### src/rtl/pwm_gate_pkg.sv
`default_nettype none
// ============================================================================
// Module      : pwm_gate_pkg
// Description : Shared types and constants for the PWM gate-drive sequencer:
//               state encoding, configuration record and small helpers.
// Revision    : 1.0 - initial release
// ============================================================================
package pwm_gate_pkg;

  // Field widths of the configuration record; the top-level CNT_BITS and
  // DT_BITS parameters default to these and must stay in step with them.
  localparam int c_pwm_cnt_bits = 8;
  localparam int c_pwm_dt_bits  = 4;

  // State encoding, also driven out on the state port.
  localparam logic [1:0] c_st_idle      = 2'd0;
  localparam logic [1:0] c_st_softstart = 2'd1;
  localparam logic [1:0] c_st_run       = 2'd2;
  localparam logic [1:0] c_st_fault     = 2'd3;

  typedef enum logic [1:0] {
    ST_IDLE      = c_st_idle,
    ST_SOFTSTART = c_st_softstart,
    ST_RUN       = c_st_run,
    ST_FAULT     = c_st_fault
  } pwm_state_e;

  // One PWM configuration set; used for both pending and active copies.
  typedef struct packed {
    logic [c_pwm_cnt_bits-1:0] period;
    logic [c_pwm_cnt_bits-1:0] duty;
    logic [c_pwm_dt_bits-1:0]  dead_time;
  } pwm_cfg_t;

  // Active configuration after reset: period 1, duty 0, no dead time.
  localparam pwm_cfg_t c_cfg_reset = '{
    period:    c_pwm_cnt_bits'(1),
    duty:      '0,
    dead_time: '0
  };

  // True for the states in which the counter runs and the gates may switch.
  function automatic logic pwm_is_active(input pwm_state_e s);
    return (s == ST_SOFTSTART) || (s == ST_RUN);
  endfunction

endpackage
`default_nettype wire

### src/rtl/dead_time_gen.sv
`default_nettype none
// ============================================================================
// Module      : dead_time_gen
// Description : Turns a single PWM level into complementary high/low drives
//               with a both-off gap of dead_time cycles at every transition.
// Revision    : 1.0 - initial release
// ============================================================================
module dead_time_gen #(
  parameter int DT_BITS = 4
) (
  input  logic               clk_i,
  input  logic               rst_ni,
  input  logic               raw_i,
  input  logic [DT_BITS-1:0] dead_time_i,
  output logic               ctrl_hi_o,
  output logic               ctrl_lo_o
);

  localparam logic [DT_BITS-1:0] c_dt_one = DT_BITS'(1);

  logic               raw_prev_q;
  logic [DT_BITS-1:0] dt_cnt_q;
  logic               w_toggle;
  logic               w_blank;

  // The toggle cycle itself is the first blanked cycle, so the counter only
  // needs to cover the remaining dead_time-1 cycles.
  assign w_toggle = raw_i ^ raw_prev_q;
  assign w_blank  = (w_toggle && (dead_time_i != '0)) || (dt_cnt_q != '0);

  // Track the previous level and run the dead-time down-counter.
  always_ff @(posedge clk_i or negedge rst_ni) begin
    if (!rst_ni) begin
      raw_prev_q <= 1'b0;
      dt_cnt_q   <= '0;
    end else begin
      raw_prev_q <= raw_i;
      if (w_toggle) begin
        dt_cnt_q <= (dead_time_i == '0) ? '0 : (dead_time_i - c_dt_one);
      end else if (dt_cnt_q != '0) begin
        dt_cnt_q <= dt_cnt_q - c_dt_one;
      end
    end
  end

  // Complementary drives, both held low while blanking.
  always_comb begin
    ctrl_hi_o = 1'b0;
    ctrl_lo_o = 1'b0;
    if (!w_blank) begin
      ctrl_hi_o = raw_i;
      ctrl_lo_o = ~raw_i;
    end
  end

endmodule
`default_nettype wire

### src/rtl/pwm_gate_ctrl.sv
`default_nettype none
// ============================================================================
// Module      : pwm_gate_ctrl
// Description : Gate-drive sequencer: programmable PWM counter with soft-start
//               duty ramp, complementary dead-time outputs and a two-sample
//               over-voltage trip into a latched fault state.
// Revision    : 1.0 - initial release
// ============================================================================
module pwm_gate_ctrl
  import pwm_gate_pkg::*;
#(
  parameter int CNT_BITS = c_pwm_cnt_bits,
  parameter int DT_BITS  = c_pwm_dt_bits,
  parameter int V_WIDTH  = 16,
  parameter int SS_STEP  = 1
) (
  input  logic                clk_i,
  input  logic                rst_ni,
  input  logic                en_i,
  input  logic                cfg_load_i,
  input  logic [CNT_BITS-1:0] period_i,
  input  logic [CNT_BITS-1:0] duty_i,
  input  logic [DT_BITS-1:0]  dead_time_i,
  input  logic [V_WIDTH-1:0]  v_meas_i,
  input  logic [V_WIDTH-1:0]  v_trip_i,
  input  logic                clear_fault_i,
  output logic                ctrl_hi_o,
  output logic                ctrl_lo_o,
  output logic                cycle_start_o,
  output logic                fault_o,
  output logic [1:0]          state_o
);

  localparam logic [CNT_BITS-1:0] c_cnt_one = CNT_BITS'(1);
  // SS_STEP is expected to be below 2**CNT_BITS.
  localparam logic [CNT_BITS:0]   c_ss_step = (CNT_BITS+1)'(SS_STEP);

  pwm_state_e          state_q, state_d;
  pwm_cfg_t            pend_q;
  pwm_cfg_t            act_q;
  logic [CNT_BITS-1:0] cnt_q;
  logic [CNT_BITS-1:0] duty_eff_q;
  logic                raw_q;
  logic                trip_q;
  logic                trip_prev_q;

  logic                w_active;
  logic [CNT_BITS-1:0] w_period_eff;
  logic [CNT_BITS-1:0] w_last_cnt;
  logic                w_wrap;
  logic                w_trip2;
  pwm_cfg_t            w_cfg_next;
  logic [CNT_BITS:0]   w_ramp_sum;
  logic [CNT_BITS-1:0] w_ramp_duty;
  logic                w_dt_hi;
  logic                w_dt_lo;

  assign w_active     = pwm_is_active(state_q);
  // A programmed period of 0 behaves as a one-cycle period.
  assign w_period_eff = (act_q.period == '0) ? c_cnt_one : act_q.period;
  assign w_last_cnt   = w_period_eff - c_cnt_one;
  assign w_wrap       = w_active && (cnt_q == w_last_cnt);
  assign w_trip2      = trip_q && trip_prev_q;

  // Configuration that will be active after this edge: pending is promoted
  // on start-up and at every period boundary, otherwise active is kept.
  assign w_cfg_next   = ((state_q == ST_IDLE) || w_wrap) ? pend_q : act_q;

  // Soft-start ramp target, clamped to the duty that becomes active.
  assign w_ramp_sum   = {1'b0, duty_eff_q} + c_ss_step;
  assign w_ramp_duty  = (w_ramp_sum >= {1'b0, w_cfg_next.duty}) ?
                        w_cfg_next.duty : w_ramp_sum[CNT_BITS-1:0];

  // Pending configuration capture; accepted in every state.
  always_ff @(posedge clk_i or negedge rst_ni) begin
    if (!rst_ni) begin
      pend_q <= '0;
    end else if (cfg_load_i) begin
      pend_q <= '{period: period_i, duty: duty_i, dead_time: dead_time_i};
    end
  end

  // FSM state register.
  always_ff @(posedge clk_i or negedge rst_ni) begin
    if (!rst_ni) begin
      state_q <= ST_IDLE;
    end else begin
      state_q <= state_d;
    end
  end

  // FSM next state; a confirmed trip outranks a simultaneous en drop.
  always_comb begin
    state_d = state_q;
    case (state_q)
      ST_IDLE: begin
        if (en_i) state_d = ST_SOFTSTART;
      end
      ST_SOFTSTART: begin
        if (w_trip2)      state_d = ST_FAULT;
        else if (!en_i)   state_d = ST_IDLE;
        else if (w_wrap && (w_ramp_duty == w_cfg_next.duty))
                          state_d = ST_RUN;
      end
      ST_RUN: begin
        if (w_trip2)      state_d = ST_FAULT;
        else if (!en_i)   state_d = ST_IDLE;
      end
      ST_FAULT: begin
        if (clear_fault_i && !trip_q) state_d = ST_IDLE;
      end
      default: state_d = ST_IDLE;
    endcase
  end

  // Period counter, active configuration and effective duty.
  always_ff @(posedge clk_i or negedge rst_ni) begin
    if (!rst_ni) begin
      cnt_q      <= '0;
      duty_eff_q <= '0;
      act_q      <= c_cfg_reset;
    end else if (!pwm_is_active(state_d)) begin
      cnt_q      <= '0;
      duty_eff_q <= '0;
    end else if (state_q == ST_IDLE) begin
      cnt_q      <= '0;
      duty_eff_q <= '0;
      act_q      <= w_cfg_next;
    end else if (w_wrap) begin
      cnt_q      <= '0;
      act_q      <= w_cfg_next;
      // Ramp up while soft-starting; in RUN follow the new duty directly,
      // so reductions land without a ramp-down.
      duty_eff_q <= (state_q == ST_SOFTSTART) ? w_ramp_duty : w_cfg_next.duty;
    end else begin
      cnt_q      <= cnt_q + c_cnt_one;
    end
  end

  // Registered compare; gives one cycle of latency from the counter.
  always_ff @(posedge clk_i or negedge rst_ni) begin
    if (!rst_ni) begin
      raw_q <= 1'b0;
    end else begin
      raw_q <= w_active && (cnt_q < duty_eff_q);
    end
  end

  // Over-voltage sampling with one cycle of history for the two-sample trip.
  always_ff @(posedge clk_i or negedge rst_ni) begin
    if (!rst_ni) begin
      trip_q      <= 1'b0;
      trip_prev_q <= 1'b0;
    end else begin
      trip_q      <= $signed(v_meas_i) > $signed(v_trip_i);
      trip_prev_q <= trip_q;
    end
  end

  dead_time_gen #(
    .DT_BITS (DT_BITS)
  ) u_dead_time_gen (
    .clk_i       (clk_i),
    .rst_ni      (rst_ni),
    .raw_i       (raw_q),
    .dead_time_i (act_q.dead_time),
    .ctrl_hi_o   (w_dt_hi),
    .ctrl_lo_o   (w_dt_lo)
  );

  // FSM outputs; drives are gated off outside SOFTSTART/RUN, which also
  // forces them low on the first FAULT cycle and during reset.
  always_comb begin
    ctrl_hi_o     = 1'b0;
    ctrl_lo_o     = 1'b0;
    cycle_start_o = 1'b0;
    fault_o       = (state_q == ST_FAULT);
    state_o       = state_q;
    if (w_active) begin
      ctrl_hi_o     = w_dt_hi;
      ctrl_lo_o     = w_dt_lo;
      cycle_start_o = (cnt_q == '0);
    end
  end

endmodule
`default_nettype wire

### config.mk
export PLATFORM = asap7
export DESIGN_NAME = pwm_gate_ctrl
export DESIGN_NICKNAME = d
export VERILOG_FILES = /design/src/rtl/pwm_gate_pkg.sv /design/src/rtl/dead_time_gen.sv /design/src/rtl/pwm_gate_ctrl.sv
export SDC_FILE = /design/constraint.sdc
export NUM_CORES = 1
export LEC_CHECK = 0
export BUFFER_PORTS_ARGS = -buffer_cell BUFx2_ASAP7_75t_R
export CAP_MARGIN = 20
export CORE_UTILIZATION = 55
export CORNER = BC
export DETAILED_ROUTE_END_ITERATION = 10
export PLACE_DENSITY = 0.85
export SKIP_LAST_GASP = 1
export SYNTH_ARGS = -nofsm -noshare
export SYNTH_HDL_FRONTEND = slang
export SYNTH_SLANG_ARGS = --single-unit
### constraint.sdc
# times in ps, capacitances in fF
create_clock -name clk_i -period 640 [get_ports clk_i]
set_input_delay 128 -clock clk_i [delete_from_list [all_inputs] [get_ports clk_i]]
set_output_delay 128 -clock clk_i [all_outputs]
set_load 0.5 [all_outputs]
### asap7_excerpts/config.mk
# From asap7/config.mk (excerpt)
# A value set with ?= is a default, which the design's own settings replace.
export DONT_USE_CELLS          = *x1p*_ASAP7* *xp*_ASAP7*
export DONT_USE_CELLS          += SDF* ICG*
export IO_PLACER_H             ?= M4
export IO_PLACER_V             ?= M5
export MIN_ROUTING_LAYER       ?= M2
export MIN_CLK_ROUTING_LAYER   ?= M4
export MAX_ROUTING_LAYER       ?= M7
### asap7_excerpts/tech.lef
# From asap7/lef/asap7_tech_1x_201209.lef (excerpt)
LAYER M2
  TYPE ROUTING ;
  DIRECTION HORIZONTAL ;
  WIDTH 0.018 ;
  PITCH 0.045 0.036 ;
END M2
LAYER M3
  TYPE ROUTING ;
  DIRECTION VERTICAL ;
  PITCH 0.036 ;
  WIDTH 0.018 ;
END M3
LAYER M4
  TYPE ROUTING ;
  DIRECTION HORIZONTAL ;
  PITCH 0.048 ;
  WIDTH 0.024 ;
END M4
LAYER M5
  TYPE ROUTING ;
  DIRECTION VERTICAL ;
  PITCH 0.048 ;
  WIDTH 0.024 ;
END M5
LAYER M6
  TYPE ROUTING ;
  DIRECTION HORIZONTAL ;
  PITCH 0.064 ;
  WIDTH 0.032 ;
END M6
LAYER M7
  TYPE ROUTING ;
  DIRECTION VERTICAL ;
  PITCH 0.064 ;
  WIDTH 0.032 ;
  TYPE ROUTING ;
  DIRECTION VERTICAL ;
END M7
# From asap7/lef/asap7sc7p5t_28_R_1x_220121a.lef (excerpt)
SITE asap7sc7p5t
  CLASS CORE ;
  SIZE 0.054 BY 0.270 ;
END asap7sc7p5t
### asap7_excerpts/setRC.tcl
# From asap7/setRC.tcl (excerpt)
# Resistance in kohm and capacitance in fF, per um of wire. Final timing uses extracted values instead.
set_layer_rc -layer M2 -resistance 4.62311E-02 -capacitance 1.84542E-01
set_layer_rc -layer M3 -resistance 3.63251E-02 -capacitance 1.53955E-01
set_layer_rc -layer M4 -resistance 2.03083E-02 -capacitance 1.89434E-01
set_layer_rc -layer M5 -resistance 1.93005E-02 -capacitance 1.71593E-01
set_layer_rc -layer M6 -resistance 1.18619E-02 -capacitance 1.76146E-01
set_layer_rc -layer M7 -resistance 1.25311E-02 -capacitance 1.47030E-01
set_wire_rc -signal -resistance 3.23151E-02 -capacitance 1.73323E-01
set_wire_rc -clock -resistance 5.13971E-02 -capacitance 1.44549E-01
### asap7_excerpts/cells.lib
/* Parts of the Liberty data used for synthesis and timing (excerpt, values as in the source). It
   holds, for a selection of cell families, the type with the most instances after synthesis of the
   first run. Some cells of the worst setup path after synthesis of the first run are included. Some
   of that path's arcs have their delay table, with only the index points near the path's slews and
   loads. Where several tables fit an arc's edges, the slowest sets its delay; tables that set no
   delay on this path are left out. Units and nominal conditions, the same in each file, are given
   once. Other cells, attributes and tables are omitted. */
/* asap7/lib/NLDM/asap7sc7p5t_AO_RVT_FF_nldm_211120.lib.gz */
library (asap7sc7p5t_AO_RVT_FF_nldm_211120) {
  delay_model : table_lookup;
  capacitive_load_unit (1,ff);
  leakage_power_unit : "1pW";
  time_unit : "1ps";
  voltage_unit : "1V";
  input_threshold_pct_fall : 50;
  input_threshold_pct_rise : 50;
  nom_temperature : 0;
  nom_voltage : 0.77;
  output_threshold_pct_fall : 50;
  output_threshold_pct_rise : 50;
  slew_lower_threshold_pct_fall : 10;
  slew_lower_threshold_pct_rise : 10;
  slew_upper_threshold_pct_fall : 90;
  slew_upper_threshold_pct_rise : 90;
  operating_conditions (PVT_0P77V_0C) {
    process : 1;
    temperature : 0;
    voltage : 0.77;
  }
  lu_table_template (delay_template_7x7_x1) {
    variable_1 : input_net_transition;
    variable_2 : total_output_net_capacitance;
  }
  cell (AO21x1_ASAP7_75t_R) {
    area : 0.08748;
    leakage_power () {
      value : 82.0151;
    }
    pin (Y) {
      direction : output;
      function : "(A1 * A2) + (B)";
      max_capacitance : 46.08;
    }
    pin (A1) {
      direction : input;
      capacitance : 0.620008;
    }
    pin (A2) {
      direction : input;
      capacitance : 0.634173;
    }
    pin (B) {
      direction : input;
      capacitance : 0.634463;
    }
  }
  cell (AO32x2_ASAP7_75t_R) {
    area : 0.13122;
    pin (Y) {
      direction : output;
      function : "(A1 * A2 * A3) + (B1 * B2)";
      max_capacitance : 92.16;
      timing () {
        related_pin : "A3";
        timing_sense : positive_unate;
        timing_type : combinational;
        when : "(A1 * A2 * !B1 * !B2)";
        cell_rise (delay_template_7x7_x1) {
          index_1 ("5, 10");
          index_2 ("1.44, 2.88, 5.76");
          values ( \
            "21.0673, 23.9429, 28.736", \
            "21.8023, 24.6861, 29.4702" \
          );
        }
      }
    }
    pin (A1) {
      direction : input;
      capacitance : 0.561922;
    }
    pin (A2) {
      direction : input;
      capacitance : 0.469544;
    }
    pin (A3) {
      direction : input;
      capacitance : 0.517215;
    }
    pin (B1) {
      direction : input;
      capacitance : 0.487359;
    }
    pin (B2) {
      direction : input;
      capacitance : 0.443631;
    }
  }
}
/* asap7/lib/NLDM/asap7sc7p5t_INVBUF_RVT_FF_nldm_220122.lib.gz */
library (asap7sc7p5t_INVBUF_RVT_FF_nldm_211120) {
  lu_table_template (delay_template_7x7_x1) {
    variable_1 : input_net_transition;
    variable_2 : total_output_net_capacitance;
  }
  cell (BUFx6f_ASAP7_75t_R) {
    area : 0.1458;
    pin (Y) {
      direction : output;
      function : "A";
      max_capacitance : 184.32;
      timing () {
        related_pin : "A";
        timing_sense : positive_unate;
        timing_type : combinational;
        cell_fall (delay_template_7x7_x1) {
          index_1 ("10, 20");
          index_2 ("5.76, 11.52");
          values ( \
            "14.9841, 17.745", \
            "18.0847, 20.795" \
          );
        }
      }
    }
    pin (A) {
      direction : input;
      capacitance : 1.33316;
    }
  }
  cell (INVx1_ASAP7_75t_R) {
    area : 0.04374;
    leakage_power () {
      value : 32.6162;
    }
    pin (Y) {
      direction : output;
      function : "!A";
      max_capacitance : 46.08;
    }
    pin (A) {
      direction : input;
      capacitance : 0.683716;
    }
  }
}
/* asap7/lib/NLDM/asap7sc7p5t_OA_RVT_FF_nldm_211120.lib.gz */
library (asap7sc7p5t_OA_RVT_FF_nldm_211120) {
  lu_table_template (delay_template_7x7_x1) {
    variable_1 : input_net_transition;
    variable_2 : total_output_net_capacitance;
  }
  cell (OA211x2_ASAP7_75t_R) {
    area : 0.11664;
    pin (Y) {
      direction : output;
      function : "(A1 * B * C) + (A2 * B * C)";
      max_capacitance : 92.16;
      timing () {
        related_pin : "B";
        timing_sense : positive_unate;
        timing_type : combinational;
        when : "(A1 * A2 * C)";
        cell_fall (delay_template_7x7_x1) {
          index_1 ("5, 10");
          index_2 ("1.44, 2.88");
          values ( \
            "25.5709, 28.4498", \
            "27.1545, 30.0301" \
          );
        }
      }
    }
    pin (A1) {
      direction : input;
      capacitance : 0.541166;
    }
    pin (A2) {
      direction : input;
      capacitance : 0.570419;
    }
    pin (B) {
      direction : input;
      capacitance : 0.437017;
    }
    pin (C) {
      direction : input;
      capacitance : 0.447261;
    }
  }
}
/* asap7/lib/NLDM/asap7sc7p5t_SIMPLE_RVT_FF_nldm_211120.lib.gz */
library (asap7sc7p5t_SIMPLE_RVT_FF_nldm_250407) {
  lu_table_template (delay_template_7x7) {
    variable_1 : input_net_transition;
    variable_2 : total_output_net_capacitance;
  }
  cell (AND5x1_ASAP7_75t_R) {
    area : 0.11664;
    pin (Y) {
      direction : output;
      function : "(A * B * C * D * E)";
      max_capacitance : 368.64;
      timing () {
        related_pin : "A";
        timing_sense : positive_unate;
        timing_type : combinational;
        cell_fall (delay_template_7x7) {
          index_1 ("10, 20, 40");
          index_2 ("5.76, 11.52");
          values ( \
            "27.0141, 40.3863", \
            "30.1078, 43.4786", \
            "34.7036, 48.095" \
          );
        }
      }
    }
    pin (A) {
      direction : input;
      capacitance : 0.565781;
    }
    pin (B) {
      direction : input;
      capacitance : 0.521039;
    }
    pin (C) {
      direction : input;
      capacitance : 0.519626;
    }
    pin (D) {
      direction : input;
      capacitance : 0.519304;
    }
    pin (E) {
      direction : input;
      capacitance : 0.560405;
    }
  }
  cell (FAx1_ASAP7_75t_R) {
    area : 0.20412;
    pin (CON) {
      direction : output;
      function : "(!A * !B) + (!A * !CI) + (!B * !CI)";
      max_capacitance : 46.08;
      timing () {
        related_pin : "B";
        timing_sense : negative_unate;
        timing_type : combinational;
        when : "(!A * CI)";
        cell_rise (delay_template_7x7) {
          index_1 ("10, 20, 40");
          index_2 ("0.72, 1.44, 2.88");
          values ( \
            "16.3148, 20.2073, 27.7432", \
            "19.2649, 23.1567, 30.7468", \
            "24.4961, 29.095, 36.9912" \
          );
        }
      }
    }
    pin (SN) {
      direction : output;
      function : "(A * B * !CI) + (A * !B * CI) + (!A * B * CI) + (!A * !B * !CI)";
      max_capacitance : 46.08;
    }
    pin (A) {
      direction : input;
      capacitance : 2.04328;
    }
    pin (B) {
      direction : input;
      capacitance : 2.24198;
    }
    pin (CI) {
      direction : input;
      capacitance : 1.65129;
    }
  }
}
/* asap7/lib/NLDM/asap7sc7p5t_SEQ_RVT_FF_nldm_220123.lib */
library (asap7sc7p5t_SEQ_RVT_FF_nldm_220123) {
  lu_table_template (delay_template_7x7) {
    variable_1 : input_net_transition;
    variable_2 : total_output_net_capacitance;
  }
  cell (DFFASRHQNx1_ASAP7_75t_R) {
    area : 0.37908;
    leakage_power () {
      value : 190.671;
    }
    pin (QN) {
      direction : output;
      function : "IQN";
      max_capacitance : 46.08;
      timing () {
        related_pin : "CLK";
        timing_sense : non_unate;
        timing_type : rising_edge;
        cell_fall (delay_template_7x7) {
          index_1 ("5, 10, 20");
          index_2 ("2.88, 5.76");
          values ( \
            "46.7566, 56.3899", \
            "48.2945, 57.9249", \
            "51.0991, 60.73" \
          );
        }
      }
    }
    pin (CLK) {
      direction : input;
      capacitance : 0.503152;
    }
    pin (D) {
      direction : input;
      capacitance : 0.623429;
    }
    pin (RESETN) {
      direction : input;
      capacitance : 0.802909;
    }
    pin (SETN) {
      direction : input;
      capacitance : 1.16446;
    }
    ff (IQN,IQNN) {
      clear : "!SETN";
      clocked_on : "CLK";
      next_state : "!D";
      preset : "!RESETN";
    }
  }
}
* Cells and area after synthesis of the first run, for the excerpt's cell types
** Cells by type
- DFFASRHQNx1 :: count 66, total area 25.019 um^2
- AO21x1 :: count 50, total area 4.374 um^2
- INVx1 :: count 48, total area 2.100 um^2
- OA211x2 :: count 9, total area 1.050 um^2
- BUFx6f :: count 6, total area 0.875 um^2
- AO32x2 :: count 6, total area 0.787 um^2
- AND5x1 :: count 3, total area 0.350 um^2
- FAx1 :: count 1, total area 0.204 um^2
- other types (32) :: count 283, total area 30.210 um^2
- all cells :: count 472, total area 64.968 um^2

* Slew, load and delay along the worst setup path after synthesis of the first run
No wires, ideal clock.
** Start of the path
- Kind :: reg-to-reg
- Clock arrival at the launching flip-flop :: 0.0 ps
** Arc by arc
- DFFASRHQNx1 :: arc CLK->QN, edge in and out rise->fall, slew at the input 0.0 ps, load 4.58 fF, arc delay 50.9 ps, arrival at the output 50.9 ps
- AND5x1 :: arc A->Y, edge in and out fall->fall, slew at the input 34.9 ps, load 3.47 fF, arc delay 28.2 ps, arrival at the output 79.1 ps
- OR5x1 :: arc E->Y, edge in and out fall->fall, slew at the input 20.1 ps, load 2.58 fF, arc delay 41.0 ps, arrival at the output 120.2 ps
- OR4x1 :: arc C->Y, edge in and out fall->fall, slew at the input 21.1 ps, load 0.43 fF, arc delay 26.7 ps, arrival at the output 146.9 ps
- OA211x2 :: arc B->Y, edge in and out fall->fall, slew at the input 8.4 ps, load 1.33 fF, arc delay 26.4 ps, arrival at the output 173.3 ps
- BUFx6f :: arc A->Y, edge in and out fall->fall, slew at the input 11.0 ps, load 7.27 fF, arc delay 16.0 ps, arrival at the output 189.3 ps
- OA21x2 :: arc A1->Y, edge in and out fall->fall, slew at the input 9.6 ps, load 0.69 fF, arc delay 16.7 ps, arrival at the output 206.0 ps
- BUFx3 :: arc A->Y, edge in and out fall->fall, slew at the input 6.4 ps, load 7.46 fF, arc delay 18.4 ps, arrival at the output 224.4 ps
- AND2x2 :: arc B->Y, edge in and out fall->fall, slew at the input 15.5 ps, load 0.63 fF, arc delay 16.1 ps, arrival at the output 240.4 ps
- AO21x1 :: arc B->Y, edge in and out fall->fall, slew at the input 5.6 ps, load 2.88 fF, arc delay 21.1 ps, arrival at the output 261.5 ps
- FAx1 :: arc B->CON, edge in and out fall->rise, slew at the input 17.5 ps, load 0.64 fF, arc delay 18.1 ps, arrival at the output 279.6 ps
- FAx1 :: arc CON->SN, edge in and out rise->fall, slew at the input 26.0 ps, load 0.53 fF, arc delay 11.0 ps, arrival at the output 290.6 ps
- AO221x1 :: arc C->Y, edge in and out fall->fall, slew at the input 20.5 ps, load 0.63 fF, arc delay 24.2 ps, arrival at the output 314.7 ps
- AO21x1 :: arc B->Y, edge in and out fall->fall, slew at the input 8.7 ps, load 1.26 fF, arc delay 17.5 ps, arrival at the output 332.2 ps
- OR3x1 :: arc B->Y, edge in and out fall->fall, slew at the input 9.8 ps, load 0.63 fF, arc delay 19.9 ps, arrival at the output 352.1 ps
- AO21x1 :: arc B->Y, edge in and out fall->fall, slew at the input 8.2 ps, load 1.33 fF, arc delay 17.5 ps, arrival at the output 369.7 ps
- BUFx6f :: arc A->Y, edge in and out fall->fall, slew at the input 10.0 ps, load 6.89 fF, arc delay 15.5 ps, arrival at the output 385.2 ps
- NAND2x2 :: arc A->Y, edge in and out fall->rise, slew at the input 9.3 ps, load 1.91 fF, arc delay 9.8 ps, arrival at the output 395.0 ps
- BUFx6f :: arc A->Y, edge in and out rise->rise, slew at the input 11.4 ps, load 8.59 fF, arc delay 16.2 ps, arrival at the output 411.2 ps
- AO21x1 :: arc A2->Y, edge in and out rise->rise, slew at the input 12.0 ps, load 0.52 fF, arc delay 13.6 ps, arrival at the output 424.8 ps
- AO32x2 :: arc A3->Y, edge in and out rise->rise, slew at the input 7.0 ps, load 0.62 fF, arc delay 19.7 ps, arrival at the output 444.5 ps
** End of the path
- Arrival :: 444.5 ps
- Required time :: 625.2 ps
- Slack :: 180.7 ps

==> metrics.yaml, run 1 <==
critical_path_class: "flip-flop to flip-flop"
synth_top_area_cell: "DFFASRHQNx1"
grt_pass1_vias: 4468
fin_area_sq_um: 73.9
n_antenna_cell: 0
die_y_microns: 12.9
synth_ff_type: "DFFASRHQNx1"
yosys_warnings: 1
clk_pin_slew_ps: 19
track_usage_pct: 9.00
grt_max_degree: 67
cp.required_ps: 672
cp.depth: 15
first_pass_iters: 4
fin_tns_setup_ps: 0
syn_to_final_growth_pct: 13.7
reg2reg_setup_slack_ps: 135
max_slew_margin_pct: 35.1
cts_tree: "done"
cts_buffers: 9
fin_nets: 642
via_per_inst: 7.06
post-place-ws_ps: 144
power.total_mw: 0.790
hpwl_microns: 925
busiest_layer: "M2"
slowest_delay_ps: 66
hold_ws_ps: 40.6
synth_area_sq_um: 65.0
clkLatencyLatePin_ps: 47
crit_start: "cnt_q[3]"
grt_pass1_wl_mm: 1.98
mostFrequentLayoutCells: "DFFASRHQNx1 (66), TIEHIx1 (66), BUFx2 (63)"
h-tree-depth: 3
slew_viol_final: 0
crit_path_cell_trace: "XNOR2x1 -> OR5x1 -> OA211x2 -> OR5x1 -> OA21x2 -> AND2x2 -> AO21x1 -> FAx1 -> AO221x1 -> AO21x1 -> OR3x1 -> AO21x1 -> NAND2x2 -> AO21x1 -> AO32x2"
tightest_slew_ps: 208
start_util_pct: 57.1
placed_cells: 651
dieArea_sq_um: 166
max_freq_ghz: 1.98
core_sq_um: 114
postCtsHoldBufs: 0
postCtsSetupBuffers: 0
layout-drive-gt1-share_pct: 29.4
maxCapViolations: 0
cpMaxStageDelayCell: "DFFASRHQNx1"
cts_repair_resize_count: 0
die_w_microns: 12.9
synth_area_leaders: "DFFASRHQNx1 (39%), AO21x1 (6.7%), AND3x1 (4.8%)"
period_needed_ps: 505
ant_nets: 0
syn_inst: 472
cpMostUsedCell: "AO21x1"
finClkSkew_ps: 3.66
r2r-end: "duty_eff_q[6]"
cts.sinks: 66
power_density_mw_per_mm2: 10700
yosys.area.top_type_share_pct: 38.5
yosysSeqAreaShare_pct: 38.5
drc: 0
crit_arrival_ps: 537
min-delay-start: "raw_q"
cp-end-kind: "flip-flop"
fin_ws_ps: 135
final_core_util_pct: 64.9
rr_worst_depth: 15
finalNonFillerCells: 667
gr-usage-m3_pct: 18.0
path_max_fanout: 11
gr-usage-m4_pct: 2.83
synth_area_per_cell_sq_um: 0.138
port_buffers: 62
startpoint_type: "flip-flop"
period_share_pct: 78.9
finalHoldViolCount: 0
setup_viol: 0
synth-seq-cells: 66
status: "finished, final reports clean"
post_drt_wl_per_cell_microns: 1.79
boundaryPins: 63
critical_path.top_delay_family: "compound AO/OA/AOI/OAI gates"
endpoint: "duty_eff_q[6]"
grt-ovfl-total: 0
synthArstFlopShare_pct: 100
drt-initial-drc-count: 161
place_area_sq_um: 72.2
cp_num_buf_inv: 0
rows: 39
routed-via-count: 4709
cts_buffer_depth: 2
drt-total-wl_mm: 1.19
synth_cell_types: 40
r2r-start: "cnt_q[3]"
vdd_drop_max_mv: 3.10
root_buffer: "BUFx4"
globalRoutem2Util_pct: 20.7
leakagePower_nw: 37.1
grt_setup_unrepaired: "false"
holdCritPathClass: "flip-flop to flip-flop"
gp_congestion: 0.599
## worst reg2reg max path: stages (launching register included)
cell,delay [ps]
DFFASRHQNx1,66
XNOR2x1,24
OR5x1,33
OA211x2,26
OR5x1,57
OA21x2,39
AND2x2,20
AO21x1,22
FAx1,32
AO221x1,25
AO21x1,19
OR3x1,21
AO21x1,33
NAND2x2,33
AO21x1,19
AO32x2,21
## final cells by class
class / count / area [sq um]
fillers: 550 / 39.9
multi-input cells: 330 / 35.3
flip-flops and latches: 66 / 25.0
repair buffers: 63 / 4.61
tie cells: 66 / 2.89
well taps: 78 / 2.27
inverters: 48 / 2.10
clock buffers: 11 / 1.22
clock inverters: 5 / 0.437
## routing by layer
metal / part of all wire (%) / wire [microns] / vias up
M7: 0 / 0 / -
M6: 0 / 0 / 0
M5: 4.0 / 48 / 0
M4: 12 / 138 / 47
M3: 50 / 591 / 323
M2: 35 / 413 / 2543
M1: - / - / 1796
## cells by family after synthesis
| logic type | share of synthesized area [%] |
|---|---|
| AND/OR/NAND/NOR | 22.3 |
| AO/OA/AOI/OAI | 22.4 |
| buffers and inverters | 7.07 |
| flip-flops | 38.5 |
| XOR/XNOR | 7.20 |
| adder cells (fa/ha/maj) | 2.54 |
| other | 0.0673 |
## flip-flops by register name (all words and copies together), names as in the netlist
signal / count
trip_prev_q: 1
duty_eff_q: 8
u_dead_time_gen.raw_prev_q: 1
act_q: 20
raw_q: 1
pend_q: 20
u_dead_time_gen.dt_cnt_q: 4
state_o: 2
cnt_q: 8
trip_q: 1
## synth_stat cells (3+ instances only)
cell,number
AND2x2,13
AO32x2,6
NOR2x1,31
AOI21x1,21
AO21x1,50
AOI22x1,3
AND4x1,9
OA21x2,15
OR4x1,7
BUFx3,3
DFFASRHQNx1,66
OA211x2,9
AOI211x1,3
XNOR2x2,15
MAJx2,11
NAND2x1,27
AND3x1,36
BUFx6f,6
OR2x2,7
AO221x1,3
AND5x1,3
XOR2x2,12
OR3x1,17
BUFx2,17
OAI21x1,10
OR5x1,3
AO22x1,5
INVx1,48
## worst min-delay path by stage
stage                            endpoint  slack, ps  cells after the start
2_1_floorplan                   act_q[11]         38                      1
3_3_place_gp                     act_q[4]         40                      1
3_5_place_dp                    act_q[11]         41                      1
4_1_cts        u_dead_time_gen.raw_prev_q         39                      1
5_1_grt        u_dead_time_gen.raw_prev_q         40                      1
6_report       u_dead_time_gen.raw_prev_q         41                      1
## report_power, final
group	internal, mW	switching, mW	total [mW]
combinational	0.213	0.208	0.420
sequential	0.195	0.0631	0.258
clock	0.0509	0.0608	0.112
total	0.458	0.332	0.790
No activity file was read; power rests on OpenSTA's default activity.
==> run 2, diff against run 1 <==
==> constraint.sdc (replaced) <==
# times in ps, capacitances in fF
create_clock -name clk_i -period 490 [get_ports clk_i]
set_input_delay 98 -clock clk_i [delete_from_list [all_inputs] [get_ports clk_i]]
set_output_delay 98 -clock clk_i [all_outputs]
set_load 0.5 [all_outputs]
==> run 2 against run 1 <==
Effect of this change: clock power is 36% higher; sequential cell count is the same; die area is the same; highest routed layer unchanged; critical path type unchanged; critical endpoint is now duty_eff_q[1]; global-route usage barely moved; clock-buffer cell count increased by 2; register-to-register slack lost 120 ps; worst setup slack got worse by 120 ps; critical path depth unchanged; sequential power rose by 30%; total power is 32% higher; combinational power up 31%; non-clock buffer count up 3.
==> metrics.yaml, run 2 (synthesis results as in run 1) <==
tightest_slew_ps: 129
postCtsSetupBuffers: 0
ant_nets: 0
grt_pass1_vias: 4426
mostFrequentLayoutCells: "DFFASRHQNx1 (66), TIEHIx1 (66), BUFx2 (63)"
core_sq_um: 114
rows: 39
max_freq_ghz: 2.12
top_regs: "act_q x20, pend_q x20"
post_drt_wl_per_cell_microns: 1.77
postCtsHoldBufs: 0
cp.required_ps: 522
gr-usage-m4_pct: 2.32
h-tree-depth: 3
root_buffer: "BUFx4"
cts_buffers: 9
track_usage_pct: 8.96
grt-ovfl-total: 0
die_w_microns: 12.9
cts_tree: "done"
start_util_pct: 57.1
gr-usage-m3_pct: 17.2
rr_worst_depth: 15
finalHoldViolCount: 0
path_max_fanout: 11
cp-end-kind: "flip-flop"
slew_viol_final: 0
busiest_layer: "M2"
n_antenna_cell: 0
die_y_microns: 12.9
fin_tns_setup_ps: 0
startpoint_type: "flip-flop"
fin_nets: 645
setup_viol: 0
cts_repair_resize_count: 0
grt_pass1_wl_mm: 1.96
holdCritPathClass: "flip-flop to flip-flop"
globalRoutem2Util_pct: 21.1
power.total_mw: 1.04
critical_path_class: "flip-flop to flip-flop"
hpwl_microns: 927
clkLatencyLatePin_ps: 47
placed_cells: 654
grt_setup_unrepaired: "false"
first_pass_iters: 3
drt-total-wl_mm: 1.19
fin_ws_ps: 17.9
routed-via-count: 4749
period_needed_ps: 472
finalNonFillerCells: 670
post-place-ws_ps: 26.5
maxCapViolations: 0
vdd_drop_max_mv: 3.82
gp_congestion: 0.622
clk_pin_slew_ps: 16
leakagePower_nw: 37.5
worstHoldPathCells: 1
drc: 0
status: "finished, final reports clean"
finClkSkew_ps: 3.74
boundaryPins: 63
via_per_inst: 7.09
cts_buffer_depth: 2
grt_max_degree: 39
port_buffers: 62
place_area_sq_um: 72.5
syn_to_final_growth_pct: 14.3
drt-initial-drc-count: 131
fin_area_sq_um: 74.2
max_slew_margin_pct: 59.7
power_density_mw_per_mm2: 14000
period_share_pct: 96.3
crit_arrival_ps: 504
dieArea_sq_um: 166
layout-drive-gt1-share_pct: 29.7
cts.sinks: 66
[run 2: area by class of cell]
cell class | instances | area (sq um)
Multi-Input combinational cell | 330 | 35.3
Tap cell | 78 | 2.27
Sequential cell | 66 | 25.0
Clock buffer | 13 | 1.52
Fill cell | 585 | 39.5
Timing Repair Buffer | 66 | 4.87
Tie cell | 66 | 2.89
Inverter | 48 | 2.10
Clock inverter | 3 | 0.262
[run 2: through the flow]
step | hold WS, ps | util, %
4_1_cts | 40.0 | 65.3
3_5_place_dp | 39.8 | 63.7
6_report | 40.2 | 65.3
2_1_floorplan | 37.6 | -
5_1_grt | 42.3 | 65.3
3_3_place_gp | 39.7 | 63.7
[run 2: worst max-delay path, stage by stage, from the launching register on]
cell	delay (ps)
DFFASRHQNx1	57
AND5x1	30
OR5x1	42
OR4x1	27
OA211x2	38
OA21x2	22
AND2x2	14
AO21x1	22
FAx1	32
AO221x1	26
AO21x1	19
OR3x1	21
AO21x1	33
NAND2x2	33
AO21x1	19
AO32x2	20
[run 2: metal layers]
layer  wire [microns]  share of wire, %
M2                415                35
M3                585                49
M4                132                11
M5                 55               4.6
M6                  0                 0
M7                  0                 0
[run 2: worst paths after layout]
path / startpoint / to / slack, ps
max in group asynchronous: rst_ni / duty_eff_q[0] / 348
min: act_q[4] / act_q[4] / 40
max: act_q[15] / duty_eff_q[1] / 18
max reg2reg: act_q[15] / duty_eff_q[1] / 18
min reg2reg: act_q[4] / act_q[4] / 40
min in group asynchronous: rst_ni / pend_q[18] / 64
[run 2: power breakdown]
part | internal (mW) | switching, mW | leakage [nW]
clock network | 0.0775 | 0.0747 | 1.38
registers | 0.254 | 0.0810 | 7.49
logic | 0.280 | 0.272 | 28.6
==> run 3, diff against run 2 <==
--- a/config.mk
+++ b/config.mk
@@ -5,12 +5,13 @@
 export SDC_FILE = /design/constraint.sdc
 export NUM_CORES = 1
 export LEC_CHECK = 0
+export ABC_AREA = 1
 export BUFFER_PORTS_ARGS = -buffer_cell BUFx2_ASAP7_75t_R
 export CAP_MARGIN = 20
 export CORE_UTILIZATION = 55
 export CORNER = BC
 export DETAILED_ROUTE_END_ITERATION = 10
-export PLACE_DENSITY = 0.85
+export PLACE_DENSITY = 0.84
 export SKIP_LAST_GASP = 1
 export SYNTH_ARGS = -nofsm -noshare
 export SYNTH_HDL_FRONTEND = slang
==> run 3 against run 2 <==
Effect of this change: synthesized cell count grew 35%; routed wire length rose by 16%; highest routed layer unchanged; clock skew is 0.86 ps lower; critical path type unchanged.
==> metrics.yaml, run 3 <==
rows: 43
clk_pin_slew_ps: 16
via_per_inst: 6.37
power_density_mw_per_mm2: 18000
pwr-share-clk_pct: 9.5
start_util_pct: 56.7
p_sw_mw: 0.829
cts_buffers: 9
mostFrequentLayoutCells: "INVx1 (113), NAND2x1 (103), NOR2x1 (78)"
min-delay-start: "trip_q"
syn_inst: 635
yosys_warnings: 1
tightest_slew_ps: 125
startpoint_type: "flip-flop"
track_usage_pct: 9.09
slew_viol_final: 0
hold_ws_ps: 40.6
die_w_microns: 13.9
root_buffer: "BUFx4"
drt-total-wl_mm: 1.38
port_buffers: 62
leakagePower_nw: 47.5
swShare_pct: 50.9
yosysSeqAreaShare_pct: 32.0
yosys.area.top_type_share_pct: 32.0
cts.sinks: 66
synth_area_leaders: "DFFASRHQNx1 (32%), NAND2x1 (12%), NOR2x1 (8.7%)"
power.total_mw: 1.63
cpMostUsedCell: "OAI21x1"
holdCritPathClass: "flip-flop to flip-flop"
intPower_mw: 0.799
drc: 0
cp.required_ps: 524
synth_area_sq_um: 78.2
finClkSkew_ps: 2.88
grt_max_degree: 41
grt-ovfl-total: 0
synthArstFlopShare_pct: 100
synth_top_area_cell: "DFFASRHQNx1"
post_drt_wl_per_cell_microns: 1.58
synth_ff_type: "DFFASRHQNx1"
rr_worst_depth: 26
cts_tree: "done"
p_seq_share_pct: 18.5
n_antenna_cell: 0
combPwrFrac_pct: 72.0
hpwl_mm: 1.10
num-fill-cells: 707
period_share_pct: 97.6
cpMaxStageDelayCell: "DFFASRHQNx1"
grt_pass1_vias: 5221
final_core_util_pct: 65.7
cts_buffer_depth: 2
ant_nets: 0
period_needed_ps: 478
placed_cells: 845
synth-seq-cells: 66
crit_arrival_ps: 512
maxCapViolations: 0
clkLatencyLatePin_ps: 47
die_y_microns: 13.9
routed-via-count: 5552
drt-initial-drc-count: 82
slowest_delay_ps: 50
core_sq_um: 138
finalHoldViolCount: 0
max_slew_margin_pct: 60.9
final_common_cell: "INVx1"
synth_cell_types: 39
vdd_drop_max_mv: 5.19
finalNonFillerCells: 872
worstHoldEndpoint: "trip_prev_q"
r2r-start: "act_q[13]"
cp-end-kind: "flip-flop"
worstHoldPathCells: 1
syn_to_final_growth_pct: 15.8
fin_nets: 839
ys_top_cells_by_count: "INVx1 (113), NAND2x1 (105), NOR2x1 (78)"
top_regs: "act_q x20, pend_q x20"
r2r-end: "act_q[15]"
dieArea_sq_um: 194
grt_pass1_wl_mm: 2.30
setup_viol: 0
first_pass_iters: 4
synth_most_common_cell: "INVx1"
status: "finished, final reports clean"
synth_area_per_cell_sq_um: 0.123
path_max_fanout: 20
gp_congestion: 0.596
max_freq_ghz: 2.09
h-tree-depth: 3
boundaryPins: 63
layout-drive-gt1-share_pct: 26.0
critical_path_class: "flip-flop to flip-flop"
reg2reg_setup_slack_ps: 12
run 3: cell count changes in the layout (fill, tap and decap cells not counted), moves of 17 or more:
cell,previous run,this run
NOR2x1,31,78
OAI21x1,10,46
NAND2x1,27,103
AO21x1,50,31
AND3x1,36,12
INVx1,48,113
BUFx3,4,21
OR3x1,17,0
run 3: critical path: cells and delay by family, from the launching register on:
family,cells,cell delay [ps]
and+or+nand+nor,10,120
adders and majority gates,1,32
buffers and inverters,3,47
xor gates and xnor gates,1,26
DFF,1,50
AOI/OAI and AO/OA,11,169
run 3: cell families (layout without fill, tap and decap cells):
family | Yosys count | after routing | synth area share [%]
adder cells (fa/ha/maj) | 3 | 3 | 0.597
XOR/XNOR | 24 | 24 | 4.92
AND/OR/NAND/NOR | 248 | 248 | 30.3
AO/OA/AOI/OAI | 158 | 158 | 22.8
other | 1 | 66 | 0.0559
flip-flops | 66 | 66 | 32.0
buffers and inverters | 135 | 221 | 9.40
run 3: timing repair:
item / CTS / global route
gates cloned: 0 / 2
hold buffers: 0 / 0
resized for setup: 0 / 11
setup endpoints to repair: 36 / 36
setup buffers: 1 / 8
pin swaps: 1 / 7
hold endpoints to repair: 0 / 0
run 3: power groups by stage:
stage               clock (mW)  combinational, mW  sequential (mW)
finish                   0.155               1.17            0.301
global route             0.163               1.22            0.304
CTS                      0.156               1.12            0.302
detailed placement           0               1.12            0.306
global placement             0               1.10            0.304
floorplan                    0               1.05            0.299
run 3: layout make-up:
type | count | area, sq um | share of cell area, %
clock buffer | 13 | 1.53 | 1.69
clock inverter | 3 | 0.248 | 0.274
inverter | 116 | 5.13 | 5.67
multi-input combinational | 433 | 45.9 | 50.7
sequential | 66 | 25.0 | 27.6
tap | 86 | 2.51 | 2.77
tie | 66 | 2.89 | 3.19
timing repair buffer | 89 | 7.32 | 8.08
run 3: per-layer routing:
metal	routed length, microns	vias up	global-route usage, %	part of all wire, %
M7	0	-	0	0
M6	0	0	0	0
M5	59	0	3.60	4.3
M4	143	52	2.63	10
M3	662	320	18.0	48
M2	514	2963	20.4	37
M1	-	2217	-	-
run 3: how the worst max path moves through the flow:
stage          depth (start not counted)   endpoint  startpoint  slack [ps]
4_1_cts                               26   act_q[0]   act_q[13]           2
2_1_floorplan                         27   cnt_q[7]   act_q[15]          -6
3_5_place_dp                          25   act_q[0]   act_q[13]         -11
6_report                              26  act_q[15]   act_q[13]          12
5_1_grt                               26  act_q[15]   act_q[13]          -4
3_3_place_gp                          24  act_q[11]   act_q[13]           1
run 3: stage by stage:
step                      setup TNS, ps  instance area [sq um]  setup WS, ps
after global routing              -30.8                   90.6         -3.90
final                                 0                   90.6          11.8
after floorplan                   -43.6                   81.4         -5.92
after detailed placement           -243                   87.4         -11.1
after global placement                0                   87.4          1.34
after CTS                             0                   89.4          1.96
